[config.mk]
export PLATFORM = asap7
export DESIGN_NAME = pipe_hazard_ctrl
export DESIGN_NICKNAME = d
export VERILOG_FILES = /design/src/rtl/pipe_hazard_ctrl_pkg.sv /design/src/rtl/pipe_hazard_ctrl_fwd_unit.sv /design/src/rtl/pipe_hazard_ctrl.sv
export SDC_FILE = /design/constraint.sdc
export NUM_CORES = 1
export LEC_CHECK = 0
export ABC_AREA = 1
export BUFFER_PORTS_ARGS = -buffer_cell BUFx3_ASAP7_75t_R
export CAP_MARGIN = 25
export CORE_ASPECT_RATIO = 1.5
export CORE_MARGIN = 1
export CORE_UTILIZATION = 30
export CORNER = BC
export DETAILED_ROUTE_END_ITERATION = 10
export GPL_TIMING_DRIVEN = 0
export SYNTH_ARGS = -nofsm -noshare
export SYNTH_HDL_FRONTEND = slang
export SYNTH_HIERARCHICAL = 1
export SYNTH_MINIMUM_KEEP_SIZE = 0
export SYNTH_SLANG_ARGS = --single-unit
[constraint.sdc]
# times in ps, capacitances in fF
create_clock -name iClk -period 334 [get_ports iClk]
set_input_delay 50.1 -clock iClk [delete_from_list [all_inputs] [get_ports iClk]]
set_output_delay 50.1 -clock iClk [all_outputs]
set_load 1 [all_outputs]
[src/rtl/pipe_hazard_ctrl_pkg.sv]
// ---------------------------------------------------------------------------
// pipe_hazard_ctrl_pkg
// Shared types for the pipeline hazard controller:
//   tHazState  - controller state (RUN, MEM_WAIT, FLUSH)
//   tFwdSel    - ALU operand source select (regfile, MEM result, WB result)
//   tStageTag  - destination tag carried alongside each in-flight instruction
// Register addresses are zero-extended into a TAG_ADDR_W-bit field, so the
// controller supports register files of up to 2**TAG_ADDR_W entries.
// ---------------------------------------------------------------------------
package pipe_hazard_ctrl_pkg;

   localparam int unsigned TAG_ADDR_W = 8;
   localparam int unsigned FLUSH_CNT_W = 3;

   typedef enum logic [1:0] {
      RUN      = 2'd0,
      MEM_WAIT = 2'd1,
      FLUSH    = 2'd2
   } tHazState;

   typedef enum logic [1:0] {
      FWD_RF  = 2'd0,
      FWD_MEM = 2'd1,
      FWD_WB  = 2'd2
   } tFwdSel;

   typedef struct packed {
      logic                  valid;
      logic [TAG_ADDR_W-1:0] rdAddr;
      logic                  rdWrEn;
      logic                  isLoad;
   } tStageTag;

   localparam tStageTag TAG_NONE = '0;

   // True when the tagged instruction will write a non-zero register equal to addr.
   function automatic logic tagWrites(input tStageTag tag, input logic [TAG_ADDR_W-1:0] addr);
      return tag.valid && tag.rdWrEn && (tag.rdAddr != '0) && (tag.rdAddr == addr);
   endfunction

endpackage

[src/rtl/pipe_hazard_ctrl_fwd_unit.sv]
// ---------------------------------------------------------------------------
// pipe_hazard_ctrl_fwd_unit
// Purely combinational comparison of the ID-stage source registers against
// the EX and MEM destination tags.
// Ports:
//   iRs1Addr/iRs2Addr  ID source register addresses
//   iRs1Used/iRs2Used  ID instruction actually reads the source
//   iExTag/iMemTag     destination tags of the EX and MEM stages
//   oRs1Sel/oRs2Sel    next forwarding select (EX match wins over MEM match)
//   oLoadUse           ID reads the destination of a load sitting in EX
// ---------------------------------------------------------------------------
module pipe_hazard_ctrl_fwd_unit
   import pipe_hazard_ctrl_pkg::*;
#(
   parameter int unsigned REG_ADDR_W = 5
) (
   input  logic [REG_ADDR_W-1:0] iRs1Addr,
   input  logic [REG_ADDR_W-1:0] iRs2Addr,
   input  logic                  iRs1Used,
   input  logic                  iRs2Used,
   input  tStageTag              iExTag,
   input  tStageTag              iMemTag,
   output tFwdSel                oRs1Sel,
   output tFwdSel                oRs2Sel,
   output logic                  oLoadUse
);

   logic [TAG_ADDR_W-1:0] rs1;
   logic [TAG_ADDR_W-1:0] rs2;
   logic                  rs1HitEx;
   logic                  rs2HitEx;
   logic                  rs1HitMem;
   logic                  rs2HitMem;
   logic                  unusedMemLoad;

   assign rs1 = TAG_ADDR_W'(iRs1Addr);
   assign rs2 = TAG_ADDR_W'(iRs2Addr);

   // x0 never matches: tagWrites rejects rdAddr == 0.
   assign rs1HitEx  = tagWrites(iExTag, rs1);
   assign rs2HitEx  = tagWrites(iExTag, rs2);
   assign rs1HitMem = tagWrites(iMemTag, rs1);
   assign rs2HitMem = tagWrites(iMemTag, rs2);

   // Load-ness of the MEM stage is irrelevant: its data is available by then.
   assign unusedMemLoad = iMemTag.isLoad;

   always_comb begin
      oRs1Sel = FWD_RF;
      oRs2Sel = FWD_RF;
      if (rs1HitEx) begin
         oRs1Sel = FWD_MEM;
      end else if (rs1HitMem) begin
         oRs1Sel = FWD_WB;
      end
      if (rs2HitEx) begin
         oRs2Sel = FWD_MEM;
      end else if (rs2HitMem) begin
         oRs2Sel = FWD_WB;
      end
      oLoadUse = iExTag.isLoad && ((iRs1Used && rs1HitEx) || (iRs2Used && rs2HitEx));
   end

endmodule

[src/rtl/pipe_hazard_ctrl.sv]
// ---------------------------------------------------------------------------
// pipe_hazard_ctrl
// Sequencing and hazard controller for the 5-stage integer pipeline.
// Tracks EX/MEM/WB destination tags, generates stall/flush/bubble/freeze
// controls and registered ALU forwarding selects.
// Ports:
//   iClk, iRst            clock, synchronous active-high reset
//   iId*                  description of the instruction in ID
//   iExBranchTaken        taken branch/jump resolved in EX (pulse)
//   iMemReq, iMemReady    data memory handshake from MEM
//   oStallIf, oStallId    hold PC + IF/ID, hold ID
//   oFlushId, oBubbleEx   clear IF/ID, insert bubble into ID/EX
//   oFreeze               hold EX/MEM and MEM/WB
//   oFwdRs1Sel/oFwdRs2Sel EX operand sources (0 regfile, 1 MEM, 2 WB)
//   oWbValid              WB tag valid, qualifies the regfile write
// Build option: define PIPE_PERF_CNT_EN to add oStallCnt and oFlushCnt,
// saturating counters of stall cycles and FLUSH entries.
// ---------------------------------------------------------------------------
module pipe_hazard_ctrl
   import pipe_hazard_ctrl_pkg::*;
#(
   parameter int unsigned FLUSH_CYCLES = 2,
   parameter int unsigned REG_ADDR_W   = 5
) (
   input  logic                  iClk,
   input  logic                  iRst,
   input  logic                  iIdValid,
   input  logic [REG_ADDR_W-1:0] iIdRs1Addr,
   input  logic [REG_ADDR_W-1:0] iIdRs2Addr,
   input  logic                  iIdRs1Used,
   input  logic                  iIdRs2Used,
   input  logic [REG_ADDR_W-1:0] iIdRdAddr,
   input  logic                  iIdRdWrEn,
   input  logic                  iIdIsLoad,
   input  logic                  iExBranchTaken,
   input  logic                  iMemReq,
   input  logic                  iMemReady,
   output logic                  oStallIf,
   output logic                  oStallId,
   output logic                  oFlushId,
   output logic                  oBubbleEx,
   output logic                  oFreeze,
   output logic [1:0]            oFwdRs1Sel,
   output logic [1:0]            oFwdRs2Sel,
`ifdef PIPE_PERF_CNT_EN
   output logic [31:0]           oStallCnt,
   output logic [31:0]           oFlushCnt,
`endif
   output logic                  oWbValid
);

   // The flush window includes the cycle the branch is seen in, so FLUSH
   // itself lasts FLUSH_CYCLES-1 cycles. A branch deferred by a memory wait
   // has not been flushed at all yet and owes the full FLUSH_CYCLES.
   localparam logic [FLUSH_CNT_W-1:0] FLUSH_FULL    = FLUSH_CNT_W'(FLUSH_CYCLES);
   localparam logic [FLUSH_CNT_W-1:0] FLUSH_RESTART = FLUSH_CNT_W'(FLUSH_CYCLES - 1);

   tHazState              stateQ;
   tHazState              stateD;
   logic [FLUSH_CNT_W-1:0] flushRemQ;
   logic [FLUSH_CNT_W-1:0] flushRemD;
   logic                  pendBrQ;
   logic                  pendBrD;

   tStageTag              idTag;
   tStageTag              exTagQ;
   tStageTag              memTagQ;
   tStageTag              wbTagQ;

   tFwdSel                fwdRs1SelD;
   tFwdSel                fwdRs2SelD;
   tFwdSel                fwdRs1SelQ;
   tFwdSel                fwdRs2SelQ;

   logic                  loadUseRaw;
   logic                  memWaitEntry;
   logic                  loadUseStall;
   logic                  stallIf;
   logic                  stallId;
   logic                  flushId;
   logic                  bubbleEx;
   logic                  freeze;
   logic                  unusedWbBits;

   pipe_hazard_ctrl_fwd_unit #(
      .REG_ADDR_W (REG_ADDR_W)
   ) uFwdUnit (
      .iRs1Addr (iIdRs1Addr),
      .iRs2Addr (iIdRs2Addr),
      .iRs1Used (iIdRs1Used),
      .iRs2Used (iIdRs2Used),
      .iExTag   (exTagQ),
      .iMemTag  (memTagQ),
      .oRs1Sel  (fwdRs1SelD),
      .oRs2Sel  (fwdRs2SelD),
      .oLoadUse (loadUseRaw)
   );

   assign memWaitEntry = iMemReq && !iMemReady;

   always_comb begin
      idTag        = TAG_NONE;
      idTag.valid  = 1'b1;
      idTag.rdAddr = TAG_ADDR_W'(iIdRdAddr);
      idTag.rdWrEn = iIdRdWrEn;
      idTag.isLoad = iIdIsLoad;
   end

   // ---------------------------------------------------------------------
   // Controller FSM: next state and control outputs
   // ---------------------------------------------------------------------
   always_comb begin
      stateD       = stateQ;
      flushRemD    = flushRemQ;
      pendBrD      = pendBrQ;
      stallIf      = 1'b0;
      stallId      = 1'b0;
      flushId      = 1'b0;
      bubbleEx     = 1'b0;
      freeze       = 1'b0;
      loadUseStall = 1'b0;

      unique case (stateQ)
         RUN: begin
            if (memWaitEntry) begin
               // A branch seen now is deferred until the wait ends.
               stateD    = MEM_WAIT;
               pendBrD   = iExBranchTaken;
               flushRemD = iExBranchTaken ? FLUSH_FULL : '0;
            end else if (iExBranchTaken) begin
               flushId   = 1'b1;
               bubbleEx  = 1'b1;
               flushRemD = FLUSH_RESTART;
               stateD    = (FLUSH_RESTART != '0) ? FLUSH : RUN;
            end else if (loadUseRaw) begin
               // Branch above wins: a flushed ID instruction cannot hazard.
               loadUseStall = 1'b1;
               stallIf      = 1'b1;
               stallId      = 1'b1;
               bubbleEx     = 1'b1;
            end
         end

         FLUSH: begin
            flushId  = 1'b1;
            bubbleEx = 1'b1;
            if (memWaitEntry) begin
               // Remaining flush cycles are kept and resumed after the wait.
               stateD  = MEM_WAIT;
               pendBrD = 1'b1;
               if (iExBranchTaken) begin
                  flushRemD = FLUSH_FULL;
               end
            end else if (iExBranchTaken) begin
               flushRemD = FLUSH_RESTART;
               stateD    = (FLUSH_RESTART != '0) ? FLUSH : RUN;
            end else begin
               flushRemD = flushRemQ - FLUSH_CNT_W'(1);
               stateD    = (flushRemQ == FLUSH_CNT_W'(1)) ? RUN : FLUSH;
            end
         end

         MEM_WAIT: begin
            freeze  = 1'b1;
            stallIf = 1'b1;
            stallId = 1'b1;
            if (iMemReady) begin
               stateD  = pendBrQ ? FLUSH : RUN;
               pendBrD = 1'b0;
            end
         end

         default: begin
            stateD    = RUN;
            flushRemD = '0;
            pendBrD   = 1'b0;
         end
      endcase
   end

   always_ff @(posedge iClk) begin
      if (iRst) begin
         stateQ    <= RUN;
         flushRemQ <= '0;
         pendBrQ   <= 1'b0;
      end else begin
         stateQ    <= stateD;
         flushRemQ <= flushRemD;
         pendBrQ   <= pendBrD;
      end
   end

   // ---------------------------------------------------------------------
   // Stage tags and forwarding selects
   // ---------------------------------------------------------------------
   always_ff @(posedge iClk) begin
      if (iRst) begin
         exTagQ     <= TAG_NONE;
         memTagQ    <= TAG_NONE;
         wbTagQ     <= TAG_NONE;
         fwdRs1SelQ <= FWD_RF;
         fwdRs2SelQ <= FWD_RF;
      end else if (!freeze) begin
         exTagQ  <= (iIdValid && !bubbleEx && !flushId) ? idTag : TAG_NONE;
         memTagQ <= exTagQ;
         wbTagQ  <= memTagQ;
         // A stalled ID instruction re-evaluates next cycle against the
         // advanced tags; keep the selects of the instruction now in EX.
         if (!stallId) begin
            fwdRs1SelQ <= fwdRs1SelD;
            fwdRs2SelQ <= fwdRs2SelD;
         end
      end
   end

   // Only the valid bit of the WB tag leaves the controller.
   assign unusedWbBits = ^{wbTagQ.rdAddr, wbTagQ.rdWrEn, wbTagQ.isLoad};

`ifdef PIPE_PERF_CNT_EN
   logic [31:0] stallCntQ;
   logic [31:0] flushCntQ;

   always_ff @(posedge iClk) begin
      if (iRst) begin
         stallCntQ <= '0;
         flushCntQ <= '0;
      end else begin
         if ((loadUseStall || freeze) && (stallCntQ != 32'hFFFF_FFFF)) begin
            stallCntQ <= stallCntQ + 32'd1;
         end
         if ((stateD == FLUSH) && (stateQ != FLUSH) && (flushCntQ != 32'hFFFF_FFFF)) begin
            flushCntQ <= flushCntQ + 32'd1;
         end
      end
   end

   assign oStallCnt = stallCntQ;
   assign oFlushCnt = flushCntQ;
`endif

   assign oStallIf   = stallIf;
   assign oStallId   = stallId;
   assign oFlushId   = flushId;
   assign oBubbleEx  = bubbleEx;
   assign oFreeze    = freeze;
   assign oFwdRs1Sel = fwdRs1SelQ;
   assign oFwdRs2Sel = fwdRs2SelQ;
   assign oWbValid   = wbTagQ.valid;

endmodule
==> flow_summary.toml <==
[run_status]
status = "finished, final reports clean"

[setup_path]
reg2reg_from = "exTagQ[3]"
crit_chain = "INVx1 -> XNOR2x2 -> NAND2x2 -> NOR3x2 -> NAND3x1 -> AOI21x1 -> INVx1 -> NAND2x1 -> AOI21x1 -> BUFx3 -> INVx1 -> BUFx3"
critPathBufInv = 5
worstPathArrival_ps = 267
r2r_end = "exTagQ[1]"
cpLargestDelayFamily = "buffers and inverters"
worst_ep_required_time_ps = 284
crit_slowest_cell = "DFFHQNx1"
critPathMaxStageDelay_ps = 37
path_depth = 12
timing.critical_path.from_type = "flop"
endpoint = "oBubbleEx"
endpoint_kind = "primary output"
critical_path_peak_fanout = 9
ff2ff_path_depth = 12
cp-startpoint = "exTagQ[3]"
rrSetupSlack_ps = 102
criticalPathCategory = "flop to primary output"
path_common_cell = "INVx1"

[power_and_ir_drop]
switching_share = 0.319
leakage_nw = 22.7
power_frac_clock = 0.225
peakVddDrop_mv = 1.86
power_frac_comb = 0.343
seqPwrFrac = 0.431
internal_power_mw = 0.202
power_density_nw_per_um2 = 8460
switchingPower_mw = 0.0949

[yosys]
synth_warnings = 33
syn_avg_cell_area_sq_um = 0.126
syn_area_sq_um = 29.0
synthCells = 230

[global_routing]
grt_pass1_vias = 1789
overflow = 0
grt.m3_usage = 0.0996
grt_pass1_wl_microns = 806
grt.busiest_layer = "M3"
use_m4 = 0.0131
grt_max_degree = 15
grtUsageTotal = 0.0461
grt_use_m2 = 0.0879

[die]
fp-row-count = 44
die-area_sq_um = 141
die_y_microns = 14.0
ios = 35
start_util = 0.306
coreArea_sq_um = 94.9
dieWidth_microns = 10.0

[cells_and_area]
nets = 298
area_growth_pct = 21.0
drive_gt1_frac = 0.379
nFillCells = 481
diodes = 0

[detailed_routing]
ant_nets = 0
first_pass_iters = 2
wl_per_cell_microns = 1.36
via_per_inst = 5.00
vias = 1800
drtIter0Drc = 26
drc = 0
wl_microns = 489

[placement]
dp_hpwl_microns = 420
placement.io_buffers = 33
place_worst_setup_slack_ps = 60.1
gp_congestion = 0.483

[timing]
worst_slack_ps = 17.2
fmax_mhz = 3160
rsz0062_at_grt = "no"
relSlewSlack = 0.832
slew_violations = 0
setup_viol = 0
finalCriticalPeriod_ps = 317
worst_slew_pin_slew_ps = 53.8
clock_skew_ps = 2.02
fin_tns_setup_ps = 0
post-route-period-util = 0.949
timing.hold.ws_ps = 24.1
hold_viol_final = 0

[clock_tree]
hold_buffers = 0
cts.clk_slew.worst_paths_ps = 21
ctsResizeCount = 0
cts-root-buf = "BUFx4"
cts_sinks = 26
clock_path_buffers = 2
postCtsSetupBuffers = 0
cts_tree = "built"
cts_made_buffers = 3
clkLatencyLatePin_ps = 41
htreeDepth = 1

[flow_run]
cap_violations = 0

[worst_hold_path]
hp-start = "iRst"
hold_path_class = "input pin to flop"
[flip-flops by register name (all words and copies together), names as in the netlist]
register    cells
pendBrQ         1
oFwdRs2Sel      2
memTagQ         7
flushRemQ       3
stateQ          2
oFwdRs1Sel      2
exTagQ          8
oWbValid        1
[final cells by class]
class / count / area (sq um) / share of cell area
Multi-Input combinational cell: 153 / 18.5 / 0.527
Sequential cell: 26 / 7.58 / 0.216
Timing Repair Buffer: 33 / 2.89 / 0.0822
Tap cell: 88 / 2.57 / 0.0731
Inverter: 38 / 1.76 / 0.0502
Buffer: 12 / 1.12 / 0.0320
Clock buffer: 4 / 0.423 / 0.0120
Tie cell: 6 / 0.262 / 0.00747
[layer usage]
layer | routed length (microns) | part of all wire
M3 | 259 | 0.53
M7 | 0 | 0
M6 | 0 | 0
M2 | 176 | 0.36
M5 | 29 | 0.059
M4 | 23 | 0.047
[how the worst min path moves through the flow]
stage / to / slack [ps] / cells past startpoint
final: exTagQ[3] / 24 / 2
after global routing: exTagQ[6] / 23 / 3
after CTS: exTagQ[6] / 24 / 3
after detailed placement: oFwdRs1Sel[0] / 45 / 3
after global placement: oFwdRs2Sel[0] / 44 / 3
after floorplan: oFwdRs1Sel[0] / 45 / 3
[metrics by stage]
step                total power [mW]  std cells  area (sq um)   util
finish                         0.297        360          35.1  0.370
global route                   0.307        360          35.1  0.370
CTS                            0.300        360          35.1  0.370
detailed placement             0.236        356          34.7  0.365
global placement               0.235        356          34.7  0.365
floorplan                      0.215        235          29.2      -
[cells in the final DEF (no fill, tap or decap), drive strengths merged]
cell type and instances:
OA21 17, NAND3 13, TIELO 6, OAI22 1, OAI21 9, AO21 2, NOR3 6, XOR2 1
AND3 8, XNOR2 21, NAND2 32, DFFHQN 26, NOR2 14, INV 38, AOI21 25, BUF 49
AND2 4
[power by group through the flow]
stage	clock (mW)	sequential (mW)	combinational, mW
CTS	0.0691	0.128	0.103
finish	0.0670	0.128	0.102
global placement	0	0.133	0.103
global route	0.0718	0.129	0.107
floorplan	0	0.133	0.0822
detailed placement	0	0.133	0.103
(Power assumes the default switching activity.)
